$ cat src/rtl/sici_pkg.sv
// Shared definitions for the SICI transmit controller: FSM encoding, default
// lane words and the PRBS7 helper used by the optional idle scrambler.
package sici_pkg;

    typedef enum logic [1:0] {
        S_RST   = 2'd0,
        S_TRAIN = 2'd1,
        S_SYNC  = 2'd2,
        S_DATA  = 2'd3
    } sici_state_e;

    localparam logic [7:0] DEF_TRAIN_PAT = 8'hF0;
    localparam logic [7:0] DEF_CLK_PAT   = 8'h55;
    localparam logic [7:0] DEF_SYNC_WORD = 8'hBC;
    localparam logic [7:0] DEF_IDLE_WORD = 8'h3C;

    // x^7 + x^6 + 1: feedback taps on bits 6 and 5 of the shift register
    localparam logic [6:0] PRBS7_POLY = 7'b110_0000;
    localparam logic [6:0] PRBS7_SEED = 7'h7F;

    // Advances the PRBS7 register by 8 bits. Returns {byte, next_state}, where
    // the byte is emitted MSB first (bit 7 is the first bit shifted out).
    function automatic logic [14:0] prbs7_step8(input logic [6:0] s_in);
        logic [6:0] s;
        logic [7:0] b;
        s = s_in;
        b = 8'h00;
        for (int i = 7; i >= 0; i--) begin
            b[i] = s[6];
            s    = {s[5:0], ^(s & PRBS7_POLY)};
        end
        return {b, s};
    endfunction

endpackage

$ cat src/rtl/sici_prbs8.sv
// PRBS7 generator producing one 8-bit word per cycle; word shows the byte the
// next advance will consume. seed_load has priority over adv.
module sici_prbs8
    import sici_pkg::*;
(
    input  logic       clk,
    input  logic       rst,
    input  logic       seed_load,
    input  logic       adv,
    output logic [7:0] word
);

    logic [6:0]  lfsr;
    logic [14:0] step;

    assign step = prbs7_step8(lfsr);
    assign word = step[14:7];

    always_ff @(posedge clk) begin
        if (!rst) begin
            lfsr <= PRBS7_SEED;
        end else if (seed_load) begin
            lfsr <= PRBS7_SEED;
        end else if (adv) begin
            lfsr <= step[6:0];
        end
    end

endmodule

$ cat src/rtl/sici_tx_ctrl.sv
// SICI transmit link controller: training, sync preamble, then PCS data.
// Optional PRBS7 idle fill is enabled by defining SICI_TX_PRBS_EN.
module sici_tx_ctrl
    import sici_pkg::*;
#(
    parameter int         TRAIN_LEN = 256,
    parameter int         SYNC_LEN  = 4,
    parameter logic [7:0] TRAIN_PAT = DEF_TRAIN_PAT,
    parameter logic [7:0] CLK_PAT   = DEF_CLK_PAT,
    parameter logic [7:0] SYNC_WORD = DEF_SYNC_WORD,
    parameter logic [7:0] IDLE_WORD = DEF_IDLE_WORD
) (
    input  logic       pclk,
    input  logic       rst,
    input  logic [7:0] tx_data,
    input  logic       tx_valid,
    output logic       tx_ready,
    input  logic       peer_cal,
    input  logic       recal,
    output logic [7:0] d_q,
    output logic [7:0] ck_q,
    output logic       training,
    output logic       link_ok
);

    localparam int TW = $clog2(TRAIN_LEN + 1);
    localparam int SW = $clog2(SYNC_LEN + 1);
    localparam logic [TW-1:0] TRAIN_MAX = TW'(TRAIN_LEN);
    localparam logic [SW-1:0] SYNC_MAX  = SW'(SYNC_LEN);

    localparam logic [1:0] ST_RST   = S_RST;
    localparam logic [1:0] ST_TRAIN = S_TRAIN;
    localparam logic [1:0] ST_SYNC  = S_SYNC;
    localparam logic [1:0] ST_DATA  = S_DATA;

    logic [1:0]    state;
    logic [1:0]    state_nxt;
    logic [TW-1:0] train_cnt;
    logic [SW-1:0] sync_cnt;
    logic          accept;
    logic          train_restart;
    logic [7:0]    idle_fill;

    // Handshake: a beat transfers when tx_valid && tx_ready on a pclk edge.
    // tx_ready is combinational and drops with recal/peer_cal loss, so a beat
    // is never accepted in the cycle the link leaves DATA.
    assign tx_ready = (state == ST_DATA) && peer_cal && !recal;
    assign accept   = tx_valid && tx_ready;

    always_comb begin
        state_nxt = state;
        case (state)
            ST_RST:   state_nxt = ST_TRAIN;
            ST_TRAIN: begin
                if (!recal && peer_cal && (train_cnt == TRAIN_MAX))
                    state_nxt = ST_SYNC;
            end
            ST_SYNC: begin
                if (recal || !peer_cal)
                    state_nxt = ST_TRAIN;
                else if (sync_cnt == SYNC_MAX)
                    state_nxt = ST_DATA;
            end
            ST_DATA: begin
                if (recal || !peer_cal)
                    state_nxt = ST_TRAIN;
            end
            default:  state_nxt = ST_TRAIN;
        endcase
    end

    assign train_restart = (state_nxt == ST_TRAIN) && ((state != ST_TRAIN) || recal);

`ifdef SICI_TX_PRBS_EN
    sici_prbs8 u_prbs (
        .clk       (pclk),
        .rst       (rst),
        .seed_load ((state_nxt == ST_DATA) && (state != ST_DATA)),
        .adv       ((state == ST_DATA) && (state_nxt == ST_DATA) && !accept),
        .word      (idle_fill)
    );
`else
    assign idle_fill = IDLE_WORD;
`endif

    // Counters hold the number of words of the current phase already on d_q,
    // so the word launched on the entry edge counts as 1.
    always_ff @(posedge pclk) begin
        if (!rst) begin
            state     <= ST_RST;
            train_cnt <= '0;
            sync_cnt  <= '0;
            d_q       <= 8'h00;
            ck_q      <= 8'h00;
            training  <= 1'b0;
            link_ok   <= 1'b0;
        end else begin
            state    <= state_nxt;
            ck_q     <= CLK_PAT;
            training <= (state_nxt == ST_TRAIN);
            link_ok  <= (state_nxt == ST_DATA);

            if (state_nxt != ST_TRAIN)
                train_cnt <= '0;
            else if (train_restart)
                train_cnt <= TW'(1);
            else if (train_cnt != TRAIN_MAX)
                train_cnt <= train_cnt + TW'(1);

            if (state_nxt != ST_SYNC)
                sync_cnt <= '0;
            else if (state != ST_SYNC)
                sync_cnt <= SW'(1);
            else if (sync_cnt != SYNC_MAX)
                sync_cnt <= sync_cnt + SW'(1);

            case (state_nxt)
                ST_TRAIN: d_q <= TRAIN_PAT;
                ST_SYNC:  d_q <= SYNC_WORD;
                ST_DATA: begin
                    // The entry word is plain idle; no beat can be accepted in SYNC.
                    if (state != ST_DATA)
                        d_q <= IDLE_WORD;
                    else if (accept)
                        d_q <= tx_data;
                    else
                        d_q <= idle_fill;
                end
                default:  d_q <= 8'h00;
            endcase
        end
    end

endmodule

$ cat config.mk
export PLATFORM = ihp-sg13g2
export DESIGN_NAME = sici_tx_ctrl
export DESIGN_NICKNAME = d
export VERILOG_FILES = /design/src/rtl/sici_pkg.sv /design/src/rtl/sici_prbs8.sv /design/src/rtl/sici_tx_ctrl.sv
export SDC_FILE = /design/constraint.sdc
export NUM_CORES = 1
export LEC_CHECK = 0
export ABC_CLOCK_PERIOD_IN_PS = 1000
export BUFFER_PORTS_ARGS = -buffer_cell sg13g2_buf_2
export CORE_UTILIZATION = 45
export CTS_BUF_LIST = sg13g2_buf_8
export CTS_CLUSTER_SIZE = 7
export DETAILED_ROUTE_END_ITERATION = 16
export HOLD_SLACK_MARGIN = 0.03
export PLACE_DENSITY = 0.73
export SLEW_MARGIN = 20
export SYNTH_ARGS = -nofsm -noshare
export SYNTH_HDL_FRONTEND = slang
export SYNTH_HIERARCHICAL = 1
export SYNTH_SLANG_ARGS = --single-unit
$ cat constraint.sdc
create_clock -name pclk -period 1 [get_ports pclk]
set_clock_uncertainty 0.15 [all_clocks]
set_input_delay 0.1 -clock pclk [delete_from_list [all_inputs] [get_ports pclk]]
set_output_delay 0.1 -clock pclk [all_outputs]
set_load 0.01 [all_outputs]
==> impl_metrics.yaml, run 1 <==
status:
  outcome: "finished, violations left"
  violations: "negative setup slack"
routing:
  first_iter_violations: 55
  vias: 1023
  wl_metal4_um: 90
  wl_metal2_mm: 2.30
  wl_per_cell_um: 19.6
  routed_via_density: 4.85
  wl_metal3_mm: 1.74
  route.detailed.drc: 0
  final_antenna_net_count: 0
  drt_wl_total_mm: 4.13
  dr.pass1.iters: 4
finish:
  area_delta_synth_final_pct: 47.9
  drive_gt1_frac: 0.360
  postLayoutCoreUtil: 0.715
  diodes: 0
  nets: 223
clock_network:
  cts_buffers: 5
  clock-sinks: 25
  clk_path_buf_depth: 2
  clkSlewWorstSetupHoldPaths_ps: 30
  ctsHtreeMaxLevel: 2
  cts_tree: "done"
  cts_root_buffer: "buf_8"
  insertion_delay_ps: 140
worst_setup_path:
  reg2reg_depth: 4
  cp-startpoint: "train_cnt[7]"
  r2r-end: "sync_cnt[2]"
  endpoint: "sync_cnt[2]"
  crit_chain: "nor4_2 -> and3_2 -> nand3_1 -> a221oi_1"
  critPathLaunchType: "flip-flop"
  slowest_stage: "dfrbpq_2"
  r2r_slack_ps: -70
  critPathMaxFanout: 4
  r2r_start: "train_cnt[7]"
  arrival_ps: 910
  max_stage_delay_ps: 180
  required_ps: 840
  path_class: "reg -> reg"
  endpoint_kind: "flip-flop"
place:
  port_buffers: 27
  dp.final_hpwl_mm: 2.97
  gp_congestion: 0.493
sta:
  maxSlewViolCount: 0
  finalHoldViolCount: 0
  fin_ws_ps: -72.1
  rsz0062_at_grt: "true"
  post-route-min-period_ps: 1070
  drv_fanout: 0
  max_freq_ghz: 0.933
  period_share: 1.07
  fin_tns_setup_ps: -385
  hold_slack_ps: 39.5
  final-setup-viol-count: 16
  tightest_slew_ps: 198
  slew_headroom: 0.921
floorplanning:
  rows: 17
  nWellTaps: 0
  die_area_um2: 10700
  ioPinCount: 32
  fp.dieW_um: 104
  start_util: 0.483
  coreArea_um2: 4380
  die_h_um: 104
synthesis:
  ys.flop_type: "dfrbpq_1"
  synth_cells: 121
  syn_area_per_cell_um2: 17.5
  yosysMostFrequentCell: "dfrbpq_1"
  synth_area_leaders: "dfrbpq_1 (58%), nor2_1 (5.1%), xor2_1 (4.1%)"
  yosysTopAreaCellShare: 0.578
  synth-seq-area-share: 0.578
  syn-cell-area_um2: 2120
  synth_seq_cells: 25
  synth_warnings: 3
  synth_top_area_cell: "dfrbpq_1"
  synth_common_cells: "dfrbpq_1 (25), nor2_1 (15), buf_1 (8), nand3_1 (8)"
  ys_types: 26
pwr:
  p_switching_uw: 316
  max-vdd-ir-drop_v: 0.00414
  intPower_uw: 1800
  p_comb_frac: 0.056
  leakage_uw: 0.0990
  p_clk_frac: 0.296
  netSwitchingFraction: 0.149
  p_per_area_nw_per_um2: 675
  seqPwrFrac: 0.648
flow_run:
  cap_viol_max_count: 0
worst_hold_path:
  hp-class: "in -> reg"
global_routing:
  overflow: 0
  grt_max_degree: 9
  grt_pass1_vias: 1032
  grt_usage: 0.0560
  grt_pass1_wl_mm: 6.39
  antenna_found_initial: 0
[placed cells by master (no fill, tap or decap), types with 7 or more instances in the layout]
cell,instances
nand3_1,8
inv_1,10
tiehi,25
dfrbpq_1,18
dfrbpq_2,7
nor2_2,13
dlygate4sd3_1,8
buf_2,34
buf_8,7
o21ai_1,7
buf_1,20
[area by class of cell]
type / count / area (um2)
fillers: 202 / 1250
flip-flops and latches: 25 / 1240
inverters: 7 / 38.1
multi-input cells: 77 / 865
clock inverters: 3 / 16.3
tie cells: 29 / 210
clock buffers: 5 / 118
repair buffers: 65 / 646
[cells by family (layout without fill, tap and decap cells)]
logic type      Yosys count  after routing  synth area share
compound gates           15             15            0.0668
xor+xnor                  9              9            0.0617
buf+inv                  17             80            0.0540
flops                    25             25             0.578
other cells               2             29           0.00686
simple gates             53             53             0.232
[power by group through the flow]
| stage | logic [uW] | registers, uW | clock network, uW |
|---|---|---|---|
| final | 119 | 1370 | 626 |
| after global routing | 131 | 1370 | 675 |
| after CTS | 108 | 1370 | 636 |
| after detailed placement | 85.4 | 1380 | 0 |
| after global placement | 84.5 | 1380 | 0 |
| after floorplan | 42.6 | 1380 | 0 |
[worst max-delay path, delay by kind of cell, from the launching register on]
| family | cells | cell delay (ps) |
|---|---|---|
| AOI/OAI and AO/OA | 1 | 180 |
| DFF | 1 | 180 |
| and+or+nand+nor | 3 | 400 |
[per-layer routing]
layer / vias up / GRT usage / part of all wire
Metal3: 18 / 0.0825 / 0.42
Metal5: - / 0 / 0
Metal2: 434 / 0.148 / 0.56
Metal4: 0 / 0.00228 / 0.022
Metal1: 571 / - / -
[state kept, by name (all words and copies together), names as in the netlist]
register and cells:
train_cnt 9, d_q 8, sync_cnt 3, state 2
ck_q 1, link_ok 1, training 1
[how the worst min path moves through the flow]
stage               endpoint  slack (ps)  cells past startpoint       start
finish               ck_q[4]          40                      2         rst
global route         ck_q[4]          50                      2         rst
CTS                   d_q[4]          30                      3  tx_data[4]
detailed placement    d_q[0]         110                      2  tx_data[0]
global placement      d_q[0]         110                      2  tx_data[0]
floorplan            ck_q[4]         -20                      0         rst
[metrics by stage]
stage	instance area, um2	power, uW	worst slack (ps)	instances
after global routing	3130	2180	-172	211
after CTS	3020	2110	-75.4	208
after floorplan	2310	1420	-1.05	148
after global placement	2650	1460	-44.3	187
after detailed placement	2650	1460	-104	187
final	3130	2110	-72.1	211
[timing repair]
action | in CTS | in global routing
resized for setup | 17 | 23
hold endpoints to repair | 6 | 0
endpoints found under the setup margin | 22 | 22
pin swaps | 8 | 15
setup buffers | 5 | 3
hold buffers | 8 | 0
Power figures use the tool's default switching activity.
==> run 2, diff against run 1 <==
--- a/config.mk
+++ b/config.mk
@@ -13,6 +13,7 @@
 export DETAILED_ROUTE_END_ITERATION = 16
 export HOLD_SLACK_MARGIN = 0.03
 export PLACE_DENSITY = 0.73
+export RECOVER_POWER = 25
 export SLEW_MARGIN = 20
 export SYNTH_ARGS = -nofsm -noshare
 export SYNTH_HDL_FRONTEND = slang
==> run 2 against run 1 <==
The flow still finishes with violations (negative setup slack); sequential share of layout area is 0.092 points higher; via count is 0.20% lower; global-route usage stayed put; first-iteration DRC count is 13% lower; largest power group unchanged; fmax stayed put; critical endpoint unchanged; highest routed layer unchanged.
==> impl_metrics.yaml, run 2 (same netlist as run 1, synthesis figures left out) <==
sta:
  max_freq_ghz: 0.933
  rsz0062_at_grt: "true"
  finalHoldViolCount: 0
  drv_fanout: 0
  post-route-min-period_ps: 1070
  period_share: 1.07
  tightest_slew_ps: 198
  maxSlewViolCount: 0
  fin_ws_ps: -72.1
  final-setup-viol-count: 16
  slew_headroom: 0.921
worst_setup_path:
  reg2reg_depth: 4
  critPathLaunchType: "flip-flop"
  r2r-end: "sync_cnt[2]"
  max_stage_delay_ps: 180
  cp_top_family: "simple AND/OR/NAND/NOR gates"
  crit_chain: "nor4_2 -> and3_2 -> nand3_1 -> a221oi_1"
  slowest_stage: "dfrbpq_2"
  endpoint_kind: "flip-flop"
  path_class: "reg -> reg"
  r2r_start: "train_cnt[7]"
  required_ps: 840
  r2r_slack_ps: -70
  arrival_ps: 910
  critPathMaxFanout: 4
  crit_buf_inv: 0
pwr:
  max-vdd-ir-drop_v: 0.00414
  leakage_uw: 0.0991
  p_total_uw: 2110
  p_per_area_nw_per_um2: 676
worst_hold_path:
  hp-class: "in -> reg"
  hold_depth: 3
  hold_start: "tx_data[4]"
  min_to: "d_q[4]"
routing:
  wl_per_cell_um: 19.5
  vias: 1021
  drt_wl_total_mm: 4.12
  dr.pass1.iters: 4
  final_antenna_net_count: 0
  routed_via_density: 4.84
  first_iter_violations: 48
  route.detailed.drc: 0
clock_network:
  clkSlewWorstSetupHoldPaths_ps: 30
  ctsHtreeMaxLevel: 2
  clk_path_buf_depth: 2
  cts_root_buffer: "buf_8"
  cts_buffers: 5
  cts_tree: "done"
  clock-sinks: 25
  insertion_delay_ps: 140
floorplanning:
  start_util: 0.483
  die_h_um: 104
  coreArea_um2: 4380
  rows: 17
  ioPinCount: 32
  nWellTaps: 0
  fp.dieW_um: 104
  die_area_um2: 10700
finish:
  reg.largest.list: "train_cnt x9, d_q x8, sync_cnt x3"
  postLayoutCoreUtil: 0.713
  area_delta_synth_final_pct: 47.6
  nets: 223
  final_common_cell: "buf_2"
  largest_register_ffs: 9
  mostFrequentLayoutCells: "buf_2 (30), tiehi (25), buf_1 (24)"
  largest-register: "train_cnt"
  nFillCells: 202
  drive_gt1_frac: 0.341
  diodes: 0
global_routing:
  grt_pass1_wl_mm: 6.39
  grt_usage: 0.0560
  antenna_found_initial: 0
  overflow: 0
  grt_max_degree: 9
  grt_pass1_vias: 1032
flow_run:
  cap_viol_max_count: 0
place:
  port_buffers: 27
  dp.final_hpwl_mm: 2.97
  post-place-ws_ps: -104
  gp_congestion: 0.493
status:
  outcome: "finished, violations left"
  violations: "negative setup slack"
## run 2: worst max-delay path by stage
stage | startpoint | to | slack, ps | cells past startpoint
6_report | train_cnt[7] | sync_cnt[2] | -70 | 4
5_1_grt | train_cnt[7] | sync_cnt[2] | -170 | 4
4_1_cts | train_cnt[5] | sync_cnt[2] | -80 | 4
3_5_place_dp | train_cnt[7] | d_q[3] | -100 | 4
3_3_place_gp | train_cnt[7] | d_q[3] | -40 | 4
2_1_floorplan | train_cnt[7] | d_q[3] | -1 | 4
## run 2: what timing repair did
action,CTS,global route
resized for setup,17,23
hold endpoints to repair,6,0
setup endpoints to repair,22,22
hold buffers,8,0
pin swaps,8,15
setup buffers,5,3
## run 2: worst min-delay path, stage by stage
cell and delay (ps):
buf_2 60, o21ai_1 70, inv_1 40
## run 2: layout make-up
class                      instances  area (um2)  share of cell area
tie                               29         210              0.0674
sequential                        25        1240               0.396
clock inverter                     3        16.3             0.00523
multi-input combinational         77         865               0.277
inverter                           7        38.1              0.0122
clock buffer                       5         118              0.0377
timing repair buffer              65         639               0.204
## run 2: routing by layer
| layer | global-route usage | wire, um | up-vias |
|---|---|---|---|
| Metal5 | 0 | 0 | - |
| Metal2 | 0.148 | 2290 | 432 |
| Metal1 | - | - | 571 |
| Metal3 | 0.0825 | 1740 | 18 |
| Metal4 | 0.00228 | 90 | 0 |
## run 2: metrics by stage
| step | hold WS, ps | area, um2 | cells | TNS [ps] |
|---|---|---|---|---|
| 6_report | 39.0 | 3120 | 211 | -384 |
| 2_1_floorplan | -17.8 | 2310 | 148 | -2.11 |
| 5_1_grt | 56.6 | 3120 | 211 | -1560 |
| 3_5_place_dp | 107 | 2650 | 187 | -621 |
| 3_3_place_gp | 106 | 2650 | 187 | -198 |
| 4_1_cts | 30.9 | 3020 | 208 | -409 |
## run 2: power breakdown
group | total [uW] | switching [uW] | internal (uW)
Combinational | 118 | 62.1 | 55.8
Clock | 626 | 248 | 378
Sequential | 1370 | 5.61 | 1360
Total | 2110 | 315 | 1800
==> run 3, diff against run 2 <==
--- a/config.mk
+++ b/config.mk
@@ -5,14 +5,14 @@
 export SDC_FILE = /design/constraint.sdc
 export NUM_CORES = 1
 export LEC_CHECK = 0
-export ABC_CLOCK_PERIOD_IN_PS = 1000
+export ABC_CLOCK_PERIOD_IN_PS = 1320
 export BUFFER_PORTS_ARGS = -buffer_cell sg13g2_buf_2
 export CORE_UTILIZATION = 45
 export CTS_BUF_LIST = sg13g2_buf_8
 export CTS_CLUSTER_SIZE = 7
 export DETAILED_ROUTE_END_ITERATION = 16
 export HOLD_SLACK_MARGIN = 0.03
-export PLACE_DENSITY = 0.73
+export PLACE_DENSITY = 0.7
 export RECOVER_POWER = 25
 export SLEW_MARGIN = 20
 export SYNTH_ARGS = -nofsm -noshare
==> constraint.sdc (replaced) <==
create_clock -name pclk -period 1.32 [get_ports pclk]
set_clock_uncertainty 0.15 [all_clocks]
set_input_delay 0.132 -clock pclk [delete_from_list [all_inputs] [get_ports pclk]]
set_output_delay 0.132 -clock pclk [all_outputs]
set_load 0.01 [all_outputs]
==> run 3 against run 2 <==
The flow now finishes without violations; first-iteration DRC count is 17% lower; wire length is 9.8% lower; hold slack better by 10 ps; largest power group unchanged; critical path depth stayed put; largest cell class unchanged; setup slack better by 220 ps.
==> impl_metrics.yaml, run 3 (same netlist as run 1, synthesis figures left out) <==
worst_hold_path:
  hp-class: "in -> reg"
routing:
  wl_metal4_um: 28
  first_iter_violations: 40
  dr.pass1.iters: 3
  vias: 902
  final_antenna_net_count: 0
  wl_metal2_mm: 2.01
  top_layer: "Metal4"
  wl_per_cell_um: 20.6
  drt_wl_total_mm: 3.71
  wl_metal3_mm: 1.68
  route.detailed.drc: 0
  routed_via_density: 5.01
status:
  outcome: "finished, final reports clean"
finish:
  reg.largest.list: "train_cnt x9, d_q x8, sync_cnt x3"
  nFillCells: 223
  area_delta_synth_final_pct: 26.8
  largest_register_ffs: 9
  nets: 192
  drive_gt1_frac: 0.139
  final_cell_count_no_fill: 180
  largest-register: "train_cnt"
  diodes: 0
  mostFrequentLayoutCells: "dfrbpq_1 (25), tiehi (25), buf_2 (17)"
  final_area_um2: 2690
pwr:
  netSwitchingFraction: 0.146
  intPower_uw: 1350
  p_comb_frac: 0.042
  p_clk_frac: 0.300
  p_per_area_nw_per_um2: 587
  seqPwrFrac: 0.658
  p_switching_uw: 231
  max-vdd-ir-drop_v: 0.00205
  leakage_uw: 0.120
floorplanning:
  rows: 17
  die_area_um2: 10700
  start_util: 0.483
  nWellTaps: 0
  die_h_um: 104
  fp.dieW_um: 104
  ioPinCount: 32
  coreArea_um2: 4380
sta:
  post-route-min-period_ps: 1170
  period_share: 0.886
  fin_tns_setup_ps: 0
  rsz0062_at_grt: "false"
  finalHoldViolCount: 0
  drv_fanout: 0
  tightest_slew_ps: 192
  slew_headroom: 0.924
  max_freq_ghz: 0.855
  maxSlewViolCount: 0
  final-setup-viol-count: 0
worst_setup_path:
  cp_top_family: "simple AND/OR/NAND/NOR gates"
  critPathLaunchType: "flip-flop"
  slowest_stage: "dfrbpq_1"
  crit_buf_inv: 0
  arrival_ps: 1020
  path_class: "reg -> reg"
  critPathMaxFanout: 5
  required_ps: 1170
  crit_chain: "nand3b_1 -> nor2_1 -> nand4_1 -> a221oi_1"
  endpoint_kind: "flip-flop"
  max_stage_delay_ps: 230
place:
  dpl.cell_count: 168
  port_buffers: 27
  place_area_um2: 2500
  gp_congestion: 0.470
  dp.final_hpwl_mm: 2.96
global_routing:
  overflow: 0
  grt_pass1_vias: 994
  antenna_found_initial: 0
  grt_max_degree: 9
  grt_pass1_wl_mm: 6.16
  grt_usage: 0.0540
clock_network:
  clkSlewWorstSetupHoldPaths_ps: 30
  clk_path_buf_depth: 2
  clock-sinks: 25
  postCtsSetupRepairBufs: 0
  cts_buffers: 5
  ctsHtreeMaxLevel: 2
  cts_root_buffer: "buf_8"
  post_cts_resized: 0
  cts_tree: "done"
  insertion_delay_ps: 150
flow_run:
  cap_viol_max_count: 0
run 3: cell count changes in the layout (fill, tap and decap cells not counted), moves of 2 or more:
cell	before	now
buf_2	30	17
nand2_2	2	0
dfrbpq_2	7	0
dlygate4sd3_1	8	4
dfrbpq_1	18	25
nor2_2	13	0
buf_8	7	5
buf_1	24	13
nand2_1	5	7
a21oi_2	5	0
a21oi_1	2	7
nor2_1	2	15
run 3: layer usage:
layer	vias up	GRT usage
Metal2	392	0.138
Metal3	7	0.0852
Metal4	0	0
Metal1	503	-
Metal5	-	0
run 3: power groups by stage:
stage          Clock (uW)  Combinational, uW  Sequential (uW)
5_1_grt               520               74.7             1040
3_5_place_dp            0               58.8             1050
2_1_floorplan           0               32.2             1050
6_report              473               66.3             1040
4_1_cts               485               66.1             1040
3_3_place_gp            0               57.7             1050
run 3: layout make-up:
cell class	count	area (um2)	area share
inverter	7	38.1	0.0142
clock inverter	3	16.3	0.00608
tie	29	210	0.0784
clock buffer	5	118	0.0439
multi-input combinational	77	764	0.284
sequential	25	1220	0.456
timing repair buffer	34	314	0.117
run 3: worst min-delay path, delay by kind of cell:
kind	cells	cell delay, ps
buffers and inverters	2	80
AO/OA/AOI/OAI	1	60
run 3: worst paths after layout:
| path | from | endpoint | slack [ps] | cells past startpoint |
|---|---|---|---|---|
| max | state[1] | sync_cnt[2] | 150 | 4 |
| max reg2reg | state[1] | sync_cnt[2] | 150 | 4 |
| min reg2reg | train_cnt[8] | train_cnt[8] | 190 | 2 |
| min | tx_data[5] | d_q[5] | 50 | 3 |
run 3: timing repair:
action / in CTS / in global routing
setup endpoints to repair: 0 / 0
endpoints found under the hold margin: 4 / 0
hold buffers: 4 / 0
run 3: stage by stage:
stage | power, uW | utilization | hold WS, ps | setup slack [ps]
floorplan | 1080 | - | 14.2 | 317
global placement | 1100 | 0.572 | 138 | 220
detailed placement | 1100 | 0.572 | 145 | 177
CTS | 1590 | 0.617 | 39.6 | 140
global route | 1630 | 0.613 | 50.5 | 45.3
finish | 1580 | 0.613 | 49.0 | 151
